**src/rtl/ram_cmd_if.sv**
```systemverilog
// Bundle of signals between ram_cmd_master, its requester and the RAM slave:
// request port, command stream to RAM din/rx_valid, RAM read-back and response.
interface ram_cmd_if #(
   parameter int ADDR_WIDTH = 8,
   parameter int DATA_WIDTH = 8
);
   logic                  req_valid;
   logic                  req_ready;
   logic                  req_write;
   logic [ADDR_WIDTH-1:0] req_addr;
   logic [DATA_WIDTH-1:0] req_wdata;
   logic [ADDR_WIDTH+1:0] cmd_din;
   logic                  cmd_valid;
   logic [DATA_WIDTH-1:0] ram_dout;
   logic                  ram_tx_valid;
   logic                  rsp_valid;
   logic [DATA_WIDTH-1:0] rsp_rdata;
   logic                  rsp_err;

   modport master (
      input  req_valid, req_write, req_addr, req_wdata, ram_dout, ram_tx_valid,
      output req_ready, cmd_din, cmd_valid, rsp_valid, rsp_rdata, rsp_err
   );

   modport slave (
      output req_valid, req_write, req_addr, req_wdata, ram_dout, ram_tx_valid,
      input  req_ready, cmd_din, cmd_valid, rsp_valid, rsp_rdata, rsp_err
   );
endinterface

```
**src/rtl/ram_cmd_master.sv**
```systemverilog
// Serialises single read/write requests into the two-word RAM command sequence
// (address word, then data or read-trigger word) and returns read data or a timeout.
module ram_cmd_master #(
   parameter int ADDR_WIDTH     = 8,
   parameter int DATA_WIDTH     = 8,
   parameter int GAP_CYCLES     = 1,
   parameter int TIMEOUT_CYCLES = 16
) (
   input  logic       clk,
   input  logic       rst,
   ram_cmd_if.master  bus
);

   localparam int CMD_WIDTH = ADDR_WIDTH + 2;
   localparam logic [15:0] GAP_LAST = 16'(GAP_CYCLES - 1);
   localparam logic [15:0] TO_LAST  = 16'(TIMEOUT_CYCLES - 1);

   typedef enum logic [2:0] {
      IDLE,
      ADDR,
      GAP,
      DATA,
      WAIT_RD,
      RESP
   } state_t;

   state_t                state;
   logic                  write_q;
   logic [DATA_WIDTH-1:0] wdata_q;
   logic [15:0]           cnt;
   logic [CMD_WIDTH-1:0]  data_word;

   // Second command word: write data for writes, an all-zero read trigger for reads.
   assign data_word = write_q ? {2'b01, wdata_q} : {2'b11, {ADDR_WIDTH{1'b0}}};

   // Outputs are loaded on the edge that enters each state, so they are registered
   // and already valid in the first cycle of that state.
   always_ff @(posedge clk) begin
      if (rst) begin
         state         <= IDLE;
         bus.req_ready <= 1'b1;
         bus.cmd_din   <= '0;
         bus.cmd_valid <= 1'b0;
         bus.rsp_valid <= 1'b0;
         bus.rsp_rdata <= '0;
         bus.rsp_err   <= 1'b0;
         write_q       <= 1'b0;
         wdata_q       <= '0;
         cnt           <= '0;
      end else begin
         bus.cmd_valid <= 1'b0;
         bus.rsp_valid <= 1'b0;
         case (state)
            IDLE: begin
               if (bus.req_valid && bus.req_ready) begin
                  write_q       <= bus.req_write;
                  wdata_q       <= bus.req_wdata;
                  bus.cmd_din   <= {(bus.req_write ? 2'b00 : 2'b10), bus.req_addr};
                  bus.cmd_valid <= 1'b1;
                  bus.req_ready <= 1'b0;
                  state         <= ADDR;
               end
            end
            ADDR: begin
               if (GAP_CYCLES > 0) begin
                  cnt   <= '0;
                  state <= GAP;
               end else begin
                  bus.cmd_din   <= data_word;
                  bus.cmd_valid <= 1'b1;
                  state         <= DATA;
               end
            end
            GAP: begin
               if (cnt == GAP_LAST) begin
                  bus.cmd_din   <= data_word;
                  bus.cmd_valid <= 1'b1;
                  state         <= DATA;
               end else begin
                  cnt <= cnt + 16'd1;
               end
            end
            DATA: begin
               if (write_q) begin
                  bus.rsp_valid <= 1'b1;
                  bus.rsp_rdata <= '0;
                  bus.rsp_err   <= 1'b0;
                  state         <= RESP;
               end else begin
                  cnt   <= '0;
                  state <= WAIT_RD;
               end
            end
            // Returned data takes priority over a timeout falling in the same cycle.
            WAIT_RD: begin
               if (bus.ram_tx_valid) begin
                  bus.rsp_valid <= 1'b1;
                  bus.rsp_rdata <= bus.ram_dout;
                  bus.rsp_err   <= 1'b0;
                  state         <= RESP;
               end else if (cnt == TO_LAST) begin
                  bus.rsp_valid <= 1'b1;
                  bus.rsp_rdata <= '0;
                  bus.rsp_err   <= 1'b1;
                  state         <= RESP;
               end else begin
                  cnt <= cnt + 16'd1;
               end
            end
            RESP: begin
               bus.req_ready <= 1'b1;
               state         <= IDLE;
            end
            default: begin
               bus.req_ready <= 1'b1;
               state         <= IDLE;
            end
         endcase
      end
   end

endmodule

```
**src/flat_wrapper.sv**
```systemverilog
// flat-port wrapper written by rule: the top's interface ports become plain ports
module ram_cmd_master_flat 
#(
   parameter int ADDR_WIDTH     = 8,
   parameter int DATA_WIDTH     = 8,
   parameter int GAP_CYCLES     = 1,
   parameter int TIMEOUT_CYCLES = 16
)
  (clk, rst, bus_req_valid, bus_req_write, bus_req_addr, bus_req_wdata, bus_ram_dout, bus_ram_tx_valid, bus_req_ready, bus_cmd_din, bus_cmd_valid, bus_rsp_valid, bus_rsp_rdata, bus_rsp_err);
  ram_cmd_if #(.ADDR_WIDTH(ADDR_WIDTH), .DATA_WIDTH(DATA_WIDTH)) bus_i ();
  input  logic clk;
  input  logic rst;
  input wire logic [$bits(bus_i.req_valid)-1:0] bus_req_valid;
  input wire logic [$bits(bus_i.req_write)-1:0] bus_req_write;
  input wire logic [$bits(bus_i.req_addr)-1:0] bus_req_addr;
  input wire logic [$bits(bus_i.req_wdata)-1:0] bus_req_wdata;
  input wire logic [$bits(bus_i.ram_dout)-1:0] bus_ram_dout;
  input wire logic [$bits(bus_i.ram_tx_valid)-1:0] bus_ram_tx_valid;
  output wire logic [$bits(bus_i.req_ready)-1:0] bus_req_ready;
  output wire logic [$bits(bus_i.cmd_din)-1:0] bus_cmd_din;
  output wire logic [$bits(bus_i.cmd_valid)-1:0] bus_cmd_valid;
  output wire logic [$bits(bus_i.rsp_valid)-1:0] bus_rsp_valid;
  output wire logic [$bits(bus_i.rsp_rdata)-1:0] bus_rsp_rdata;
  output wire logic [$bits(bus_i.rsp_err)-1:0] bus_rsp_err;
  assign bus_i.req_valid = bus_req_valid;
  assign bus_i.req_write = bus_req_write;
  assign bus_i.req_addr = bus_req_addr;
  assign bus_i.req_wdata = bus_req_wdata;
  assign bus_i.ram_dout = bus_ram_dout;
  assign bus_i.ram_tx_valid = bus_ram_tx_valid;
  assign bus_req_ready = bus_i.req_ready;
  assign bus_cmd_din = bus_i.cmd_din;
  assign bus_cmd_valid = bus_i.cmd_valid;
  assign bus_rsp_valid = bus_i.rsp_valid;
  assign bus_rsp_rdata = bus_i.rsp_rdata;
  assign bus_rsp_err = bus_i.rsp_err;
  ram_cmd_master #(.ADDR_WIDTH(ADDR_WIDTH), .DATA_WIDTH(DATA_WIDTH), .GAP_CYCLES(GAP_CYCLES), .TIMEOUT_CYCLES(TIMEOUT_CYCLES)) u_core (.clk(clk), .rst(rst), .bus(bus_i));
endmodule
```
**config.mk**
```make
export PLATFORM = ihp-sg13g2
export DESIGN_NAME = ram_cmd_master_flat
export DESIGN_NICKNAME = d
export VERILOG_FILES = /design/src/rtl/ram_cmd_if.sv /design/src/rtl/ram_cmd_master.sv /design/src/flat_wrapper.sv
export SDC_FILE = /design/constraint.sdc
export NUM_CORES = 1
export LEC_CHECK = 0
export BUFFER_PORTS_ARGS = -buffer_cell sg13g2_buf_2
export CAP_MARGIN = 10
export CORE_MARGIN = 30
export CORE_UTILIZATION = 35
export CTS_BUF_LIST = sg13g2_buf_8
export DETAILED_ROUTE_END_ITERATION = 6
export GPL_TIMING_DRIVEN = 1
export SLEW_MARGIN = 40
export SYNTH_ARGS = -nofsm -noshare
export SYNTH_HDL_FRONTEND = slang
export SYNTH_SLANG_ARGS = --single-unit
```
**constraint.sdc**
```tcl
create_clock -name clk -period 2.5 [get_ports clk]
set_input_delay 0.25 -clock clk [delete_from_list [all_inputs] [get_ports clk]]
set_output_delay 0.25 -clock clk [all_outputs]
set_load 0.01 [all_outputs]
```
==> results of run 1 <==
## worst max-delay path, cell delays in order (launching register included)
cell	delay, ps
dfrbpq_1	220
nand4_1	370
nor4_1	220
nand3_1	310
nor3_2	130
mux2_1	180
## layout by cell type (no fill, tap or decap)
cell type / n
a21o_1: 9
or4_1: 4
a21oi_1: 25
nand2b_1: 3
xnor2_1: 3
buf_8: 9
or3_1: 3
buf_1: 18
a22oi_1: 9
dfrbpq_1: 50
or2_1: 1
o21ai_1: 10
nor2_2: 3
tiehi: 50
nand4_1: 4
nor3_2: 2
nor2_1: 24
buf_2: 50
and2_1: 23
nor4_1: 3
inv_1: 17
a221oi_1: 2
nor4_2: 6
a21oi_2: 2
nand3_1: 11
nand3b_1: 1
nand2_1: 41
xor2_1: 3
nand2_2: 1
and3_1: 3
and4_1: 1
mux2_1: 6
nor2b_1: 3
nor3_1: 8
## synthesized netlist by cell type
master	n	area [um2]
mux2_1	6	108.9
tiehi	1	7.258
nor2_1	24	174.2
a21o_1	9	114.3
a221oi_1	2	29.03
or3_1	3	38.10
o21ai_1	10	90.72
and2_1	23	208.7
buf_4	6	87.09
nor3_2	2	32.66
nand3b_1	1	12.70
and3_1	3	38.10
buf_2	3	27.22
nand2_1	41	297.6
nand3_1	11	99.79
a22oi_1	9	97.64
or2_1	1	9.072
nand4_1	4	43.55
nor3_1	8	72.58
nor2_2	3	32.66
dfrbpq_1	50	2449
xnor2_1	3	43.55
nand2b_1	3	27.22
buf_8	1	23.59
nand2_2	1	10.89
nor4_1	3	32.66
a21oi_1	25	226.8
inv_1	11	59.88
buf_1	7	50.80
or4_1	4	58.06
nor4_2	6	130.6
xor2_1	3	43.55
nor2b_1	3	27.22
a21oi_2	2	29.03
and4_1	1	14.52
## stage by stage
step                      worst slack [ps]  util [%]
after CTS                            946.1     42.60
after global placement               995.0     40.81
after global routing                 844.8     42.60
after floorplan                       1345         -
final                                946.9     42.60
after detailed placement             957.2     40.81
## where the power goes
group	switching, W	total, W	internal, W
Combinational	0.000176	0.000276	0.000101
Sequential	0.0000234	0.00119	0.00116
Clock	0.000205	0.000477	0.000272
Total	0.000404	0.00194	0.00154
## layer usage
metal / part of all wire (%) / vias to the layer above
Metal3: 41 / 54
Metal1: - / 1224
Metal4: 1.6 / 2
Metal5: 0.21 / -
Metal2: 57 / 952
## layout make-up
type / instances / area (um2)
Sequential cell: 50 / 2449
Timing Repair Buffer: 68 / 584.2
Multi-Input combinational cell: 214 / 2145
Clock buffer: 9 / 212.3
Inverter: 11 / 59.88
Fill cell: 869 / 7878
Tie cell: 50 / 362.9
Clock inverter: 6 / 32.66
## logic make-up (layout without fill, tap and decap cells)
| logic type | after synthesis | after routing | synth area share, % |
|---|---|---|---|
| AOI/OAI and AO/OA | 57 | 57 | 12.12 |
| xor gates and xnor gates | 6 | 6 | 1.796 |
| buffers and inverters | 28 | 94 | 5.126 |
| DFF | 50 | 50 | 50.51 |
| muxes | 6 | 6 | 2.245 |
| other | 1 | 50 | 0.1497 |
| and+or+nand+nor | 145 | 145 | 28.06 |
## state kept, by name, indices dropped and copies added, names as in the netlist
name                  count
u_core.cnt               16
u_core.bus.cmd_din       10
u_core.bus.rsp_rdata      8
u_core.wdata_q            8
u_core.state              3
u_core.bus.cmd_valid      1
u_core.bus.req_ready      1
u_core.bus.rsp_err        1
u_core.bus.rsp_valid      1
u_core.write_q            1
## worst paths after layout
kind / start / slack, ps / end
max: u_core.cnt[3] / 950 / u_core.cnt[13]
min: rst / 230 / u_core.state[1]
max reg2reg: u_core.cnt[3] / 950 / u_core.cnt[13]
min reg2reg: u_core.bus.cmd_din[3] / 290 / u_core.bus.cmd_din[3]
==> metrics.md, run 1 <==
| Metric | Value |
|---|---|
| Largest net degree at the start of global routing | 9 |
| Max-cap violations | 0 |
| GR Util Metal3 | 6.032% |
| Worst clock skew | 3.914 ps |
| CTS clock-pin slew for the worst setup and hold paths | 30 ps |
| Tap cells | 0 |
| Drt pass-1 iters | 4 |
| Routed via count | 2,232 |
| Crit share post-route | 62.12% |
| Critical path type | reg2reg |
| Worst EP required | 2560 ps |
| CTS sink count | 50 |
| Hold_ws | 227.8 ps |
| CTS resizes | 0 |
| Row count | 31 |
| I/O pins | 51 |
| Gate Count Post-Synth | 293 |
| CP Data Arrival Time | 1610 ps |
| Leakage power total | 513.5 nW |
| # Post-CTS Setup Buffers | 0 |
| H-Tree Depth | 3 |
| Syn-to-layout area delta | 20.54% |
| Mean Syn Cell Area | 16.55 um2 |
| First-pass GRT wire length | 14,410 um |
| Wire length on Metal2 | 5335 um |
| Setup-failing EPs final | 0 |
| Grt peak-use layer | Metal2 |
| Grt ovf | 0 |
| Drt drc | 0 |
| P per Cell Area | 331.8 nW/um2 |
| Synth Cell Area | 4850 um2 |
| Die Y-Extent | 177.7 um |
| CTS max path bufs | 2 |
| Die X | 177.7 um |
| Status | completed |
| Layout cell share with drive strength beyond 1 | 17.89% |
| Ys Warns | 1 |
| Total track usage | 4.111% |
| Worst skew pair latency | 180 ps |
| Final hold vios | 0 |
| Placed Cells | 393 |
| # port buffers | 50 |
| Fmax | 643.9 MHz |
| Final Net Count | 433 |
| Metal4 wire len | 149 um |
| Crit start category | flip-flop |
| Routability cong. | 0.4763 |
| Vias per inst | 5.471 |
| Initial DRC count | 104 |
| HPWL Detailed | 7363 um |
| Shortest period the worst path allows | 1553 ps |
| Post-route cell area | 5846 um2 |
| Hold Path Stages | 2 |
| Initial Utilization | 35.34% |
| Antenna-violating nets left | 0 |
| Slew headroom | 84.58% |
| Metal4 Usage GRT | 0% |
| CP Capture Type | flip-flop |
| # hold bufs at CTS | 0 |
| Root buf cell | buf_8 |
| Die Area | 31,580 um2 |
| Tightest Pin Transition | 386.6 ps |
| Initial antenna violation count | 0 |
| Post-route insts no fill | 408 |
| Maximum vdd drop | 0.005927 V |
| R2R depth | 5 |
| Metal3 wire length | 3808 um |
| Max-fanout violation count | 0 |
| Number of global-route vias before repair | 2,228 |
| N_diodes | 0 |
| Drt total wl | 9313 um |
| Post-DP Area | 5601 um2 |
| Unrepaired setup endpoints after global routing | false |
| Metal2 Track Usage GR | 10.96% |
| Post-synthesis sequential area ratio | 50.51% |
| Setup TNS | 0 ps |
| Num CTS Buffers | 9 |
| WL per Instance | 22.83 um |
| CP max FO | 8 |
| Hold WC Path Type | in2reg |
| Distinct cells, synth | 35 |
| Flops & latches, synth | 50 |
| Final Max Slew Viols | 0 |
| Overall power | 0.001939 W |
| Core area | 13,720 um2 |
| TritonCTS clock tree | built |
Note: power is estimated with default switching activity, not from simulation.
==> run 2: changes to the inputs <==
- clock period: 2.5 -> 1.5 ns (I/O delays scaled with it)
==> run 2 against run 1 <==
Effect of this change: via count shrank 1.5%; clock power grew 66%; sequential power grew 66%; design area grew 0.99%; critical path depth grew 2; highest routed layer is now Metal4.
==> metrics.md, run 2 (synthesized netlist as in run 1, its figures left out) <==
| Metric | Value |
|---|---|
| Status | completed (unchanged) |
| N_diodes | 0 (unchanged) |
| Critical path type | reg2reg (unchanged) |
| Final worst setup slack | 134.0 ps (was 946.9 ps) |
| Initial DRC count | 78 (was 104) |
| CTS max path bufs | 2 (unchanged) |
| Crit start category | flip-flop (unchanged) |
| Leakage power total | 507.3 nW (was 513.5 nW) |
| CP Data Arrival Time | 1410 ps (was 1610 ps) |
| Setup-failing EPs final | 0 (unchanged) |
| Initial Utilization | 35.34% (unchanged) |
| P per Cell Area | 548.4 nW/um2 (was 331.8 nW/um2) |
| Filler cells | 866 (was 869) |
| Setup TNS | 0 ps (unchanged) |
| R2R depth | 7 (was 5) |
| WL per Instance | 22.06 um (was 22.83 um) |
| Metal3 wire length | 3743 um (was 3808 um) |
| Core area | 13,720 um2 (unchanged) |
| Syn-to-layout area delta | 21.74% (was 20.54%) |
| Worst EP required | 1540 ps (was 2560 ps) |
| Dpl ws | 162.3 ps (was 957.2 ps) |
| CTS resizes | 0 (unchanged) |
| CTS sink count | 50 (unchanged) |
| HPWL Detailed | 7319 um (was 7363 um) |
| H-Tree Depth | 3 (unchanged) |
| Num CTS Buffers | 9 (unchanged) |
| Hold WC Path Type | in2reg (unchanged) |
| Initial antenna violation count | 0 (unchanged) |
| Routability cong. | 0.4763 (unchanged) |
| Worst reg2reg setup slack | 130 ps (was 950 ps) |
| Max-fanout violation count | 0 (unchanged) |
| First-pass GRT wire length | 14,380 um (was 14,410 um) |
| Die X | 177.7 um (unchanged) |
| Die Y-Extent | 177.7 um (unchanged) |
| Uppermost layer routed | Metal4 (was Metal5) |
| Multi-input gate area | 2145 um2 (unchanged) |
| Most flop-heavy register | u_core.cnt (unchanged) |
| Unrepaired setup endpoints after global routing | false (unchanged) |
| Worst clock skew | 3.423 ps (was 3.914 ps) |
| Tightest Pin Transition | 250.0 ps (was 386.6 ps) |
| Final Max Slew Viols | 0 (unchanged) |
| Vias per inst | 5.284 (was 5.471) |
| Largest net degree at the start of global routing | 9 (unchanged) |
| # hold bufs at CTS | 0 (unchanged) |
| Largest register FFs | 16 (unchanged) |
| Tap cells | 0 (unchanged) |
| Die Area | 31,580 um2 (unchanged) |
| Drt drc | 0 (unchanged) |
| Commonest cells after routing, fill and taps aside | 50 x buf_2, 50 x dfrbpq_1, 50 x tiehi, 41 x nand2_1, 26 x buf_1 (was 50 x buf_2, 50 x dfrbpq_1, 50 x tiehi, 41 x nand2_1, 25 x a21oi_1) |
| Metal4 wire len | 118 um (was 149 um) |
| Slew headroom | 90.03% (was 84.58%) |
| Drt pass-1 iters | 4 (unchanged) |
| Layout cell share with drive strength beyond 1 | 17.55% (was 17.89%) |
| Top flop regs | u_core.cnt x16, u_core.bus.cmd_din x10 (unchanged) |
| Hold Path Stages | 3 (was 2) |
| Total track usage | 3.983% (was 4.111%) |
| Post-route cell area | 5904 um2 (was 5846 um2) |
| Fmax | 732.1 MHz (was 643.9 MHz) |
| # Post-CTS Setup Buffers | 0 (unchanged) |
| Final Net Count | 441 (was 433) |
| Shortest period the worst path allows | 1366 ps (was 1553 ps) |
| CP max FO | 8 (unchanged) |
| CP Capture Type | flip-flop (unchanged) |
| Routed via count | 2,198 (was 2,232) |
| Final hold vios | 0 (unchanged) |
| # port buffers | 50 (unchanged) |
| TritonCTS clock tree | built (unchanged) |
| Wire length on Metal2 | 5317 um (was 5335 um) |
| Maximum vdd drop | 0.01109 V (was 0.005927 V) |
| Hold_ws | 151.3 ps (was 227.8 ps) |
| Finished Core Util | 43.02% (was 42.60%) |
| Grt ovf | 0 (unchanged) |
| Antenna-violating nets left | 0 (unchanged) |
| Root buf cell | buf_8 (unchanged) |
| Max-cap violations | 0 (unchanged) |
| Post-DP Area | 5659 um2 (was 5601 um2) |
| Drt total wl | 9179 um (was 9313 um) |
| Row count | 31 (unchanged) |
| Number of global-route vias before repair | 2,348 (was 2,228) |
| Crit share post-route | 91.07% (was 62.12%) |
| I/O pins | 51 (unchanged) |
| Register area | 2449 um2 (unchanged) |
| Worst skew pair latency | 170 ps (was 180 ps) |
| CTS clock-pin slew for the worst setup and hold paths | 30 ps (about the same) |
## run 2: stage by stage
| step | cells | total power (W) |
|---|---|---|
| finish | 416 | 0.003238 |
| global route | 416 | 0.003385 |
| CTS | 416 | 0.003276 |
| detailed placement | 401 | 0.002468 |
| global placement | 401 | 0.002464 |
| floorplan | 342 | 0.002318 |
## run 2: final timing paths
| path | startpoint | end |
|---|---|---|
| worst min-delay path | bus_req_wdata[0] | u_core.wdata_q[0] |
| worst min register to register | u_core.bus.cmd_din[1] | u_core.bus.cmd_din[1] |
| worst max register to register | u_core.state[2] | u_core.bus.cmd_din[4] |
| worst max-delay path | u_core.state[2] | u_core.bus.cmd_din[4] |
## run 2: power by group
group | switching, W | internal [W]
Sequential | 0.0000465 | 0.00194
Combinational | 0.000287 | 0.000176
Clock | 0.000336 | 0.000454
Total | 0.000670 | 0.00257
## run 2: cell type report
class	instances	share of cell area, %
repair buffers	76	10.88
multi-input cells	214	36.32
clock inverters	6	0.5532
flip-flops and latches	50	41.49
tie cells	50	6.146
clock buffers	9	3.596
inverters	11	1.014
## run 2: critical path, stage by stage (launching register included)
cell      delay, ps
dfrbpq_1        230
buf_1           160
nand2b_1        150
or3_1           200
nor2_2          100
buf_1           200
a22oi_1          90
a21oi_1         100
## run 2: per-layer routing
metal | vias to the layer above | global-route usage, %
Metal3 | 17 | 6.187
Metal2 | 943 | 10.18
Metal5 | - | 0
Metal1 | 1238 | -
Metal4 | 0 | 0
==> run 3: changes to the inputs <==
- CORE_UTILIZATION: 35 -> 57
- PLACE_DENSITY: default -> 0.83
==> run 3 against run 2 <==
Effect of this change: design area is 0.37% lower; worst hold slack hardly changed; wire length rose by 1.8%; first-iteration DRC count grew 60%; core utilization grew 28 points; sequential power hardly changed.
==> metrics.md, run 3 (synthesized netlist as in run 1, its figures left out) <==
| Metric | Value |
|---|---|
| CTS max path bufs | 2 (unchanged) |
| Clk network pwr share | 24.2% (was 24.4%) |
| H-Tree Depth | 3 (unchanged) |
| HPWL Detailed | 7429 um (was 7319 um) |
| Routability cong. | 0.5116 (was 0.4763) |
| Die X | 152.2 um (was 177.7 um) |
| Worst EP required | 1560 ps (was 1540 ps) |
| Max-fanout violation count | 0 (unchanged) |
| Final Max Slew Viols | 0 (unchanged) |
| Sw Ratio | 20.72% (was 20.69%) |
| First-pass GRT wire length | 14,750 um (was 14,380 um) |
| Psw | 0.0006708 W (was 0.0006698 W) |
| Max-cap violations | 0 (unchanged) |
| Vias per inst | 5.535 (was 5.284) |
| Status | completed (unchanged) |
| Row count | 24 (was 31) |
| CP Capture Type | flip-flop (unchanged) |
| Largest net degree at the start of global routing | 9 (unchanged) |
| Setup TNS | 0 ps (unchanged) |
| Worst clock skew | 2.777 ps (was 3.423 ps) |
| Num CTS Buffers | 9 (unchanged) |
| Share of total power in combinational logic | 14.5% (was 14.3%) |
| Routed via count | 2,286 (was 2,198) |
| Crit start category | flip-flop (unchanged) |
| # Post-CTS Setup Buffers | 0 (unchanged) |
| Shortest period the worst path allows | 1376 ps (was 1366 ps) |
| Die Y-Extent | 152.2 um (was 177.7 um) |
| Most flop-heavy register | u_core.cnt (unchanged) |
| Final Net Count | 438 (was 441) |
| Initial antenna violation count | 0 (unchanged) |
| Post-route cell area | 5882 um2 (was 5904 um2) |
| Total track usage | 5.538% (was 3.983%) |
| Largest register FFs | 16 (unchanged) |
| # hold bufs at CTS | 0 (unchanged) |
| Worst skew pair latency | 170 ps (about the same) |
| CP max FO | 8 (unchanged) |
| Drt drc | 0 (unchanged) |
| CTS clock-pin slew for the worst setup and hold paths | 30 ps (about the same) |
| Number of global-route vias before repair | 2,291 (was 2,348) |
| Unrepaired setup endpoints after global routing | false (unchanged) |
| Maximum vdd drop | 0.005298 V (was 0.01109 V) |
| Finished Core Util | 70.72% (was 43.02%) |
| Initial Utilization | 58.31% (was 35.34%) |
| CTS sink count | 50 (unchanged) |
| Slew headroom | 88.36% (was 90.03%) |
| Syn-to-layout area delta | 21.29% (was 21.74%) |
| Setup-failing EPs final | 0 (unchanged) |
| Initial DRC count | 125 (was 78) |
| Drt pass-1 iters | 4 (unchanged) |
| Core area | 8317 um2 (was 13,720 um2) |
| Hold WC Path Type | in2reg (unchanged) |
| Final hold vios | 0 (unchanged) |
| Overall power | 0.003237 W (was 0.003238 W) |
| Commonest cells after routing, fill and taps aside | 50 x buf_2, 50 x dfrbpq_1, 50 x tiehi, 41 x nand2_1, 25 x a21oi_1 (was 50 x buf_2, 50 x dfrbpq_1, 50 x tiehi, 41 x nand2_1, 26 x buf_1) |
| Total internal power | 0.002566 W (was 0.002568 W) |
| Filler cells | 406 (was 866) |
| Tap cells | 0 (unchanged) |
| Crit share post-route | 91.73% (was 91.07%) |
| Critical path type | reg2reg (unchanged) |
| Post-DP Area | 5637 um2 (was 5659 um2) |
| Top flop regs | u_core.cnt x16, u_core.bus.cmd_din x10 (unchanged) |
| Root buf cell | buf_8 (unchanged) |
| Seq pwr share | 61.3% (about the same) |
| WL per Instance | 22.63 um (was 22.06 um) |
| # port buffers | 50 (unchanged) |
| P per Cell Area | 550.3 nW/um2 (was 548.4 nW/um2) |
| Tightest Pin Transition | 291.8 ps (was 250.0 ps) |
| Antenna-violating nets left | 0 (unchanged) |
| CTS resizes | 0 (unchanged) |
| Leakage power total | 180.2 nW (was 507.3 nW) |
| Layout cell share with drive strength beyond 1 | 17.68% (was 17.55%) |
| TritonCTS clock tree | built (unchanged) |
| Grt ovf | 0 (unchanged) |
| Drt total wl | 9345 um (was 9179 um) |
| CP Data Arrival Time | 1430 ps (was 1410 ps) |
| Die Area | 23,180 um2 (was 31,580 um2) |
| Fmax | 726.8 MHz (was 732.1 MHz) |
| I/O pins | 51 (unchanged) |
| N_diodes | 0 (unchanged) |
run 3: power groups by stage:
stage | Clock (W) | Sequential, W | Combinational [W]
finish | 0.000782 | 0.00198 | 0.000471
global route | 0.000855 | 0.00199 | 0.000523
CTS | 0.000807 | 0.00199 | 0.000470
detailed placement | 0 | 0.00200 | 0.000467
global placement | 0 | 0.00200 | 0.000452
floorplan | 0 | 0.00199 | 0.000325
run 3: layer usage:
layer	vias up	wire, um	GRT usage (%)
Metal1	1235	-	-
Metal2	1003	5444	15.81
Metal3	46	3565	7.353
Metal4	2	298	0
Metal5	-	37	0
run 3: per-stage QoR:
step           hold slack, ps  std cells  setup slack (ps)
2_1_floorplan           255.8        342             345.3
3_3_place_gp            281.8        398             224.9
3_5_place_dp            287.5        398             140.6
4_1_cts                 138.4        413             125.2
5_1_grt                 139.2        413             3.960
6_report                151.2        413             124.0
run 3: worst paths after layout:
path,startpoint,endpoint,slack (ps),depth (start not counted)
setup / recovery,u_core.state[0],u_core.cnt[5],120,6
hold / removal,bus_req_wdata[7],u_core.wdata_q[7],150,3
setup reg to reg,u_core.state[0],u_core.cnt[5],120,6
hold reg to reg,u_core.bus.cmd_din[4],u_core.bus.cmd_din[4],300,2
run 3: cell type report:
class | instances | area [um2] | area share (%)
clock buffer | 9 | 212.3 | 3.609
clock inverter | 6 | 32.66 | 0.5552
inverter | 11 | 59.88 | 1.018
multi-input combinational | 214 | 2145 | 36.46
sequential | 50 | 2449 | 41.64
tie | 50 | 362.9 | 6.169
timing repair buffer | 73 | 620.5 | 10.55
run 3: critical path, cell delays in order (launching register included):
cell	delay, ps
dfrbpq_1	240
nor2_2	120
a22oi_1	260
a21o_1	290
buf_1	170
nor2_1	60
mux2_1	110
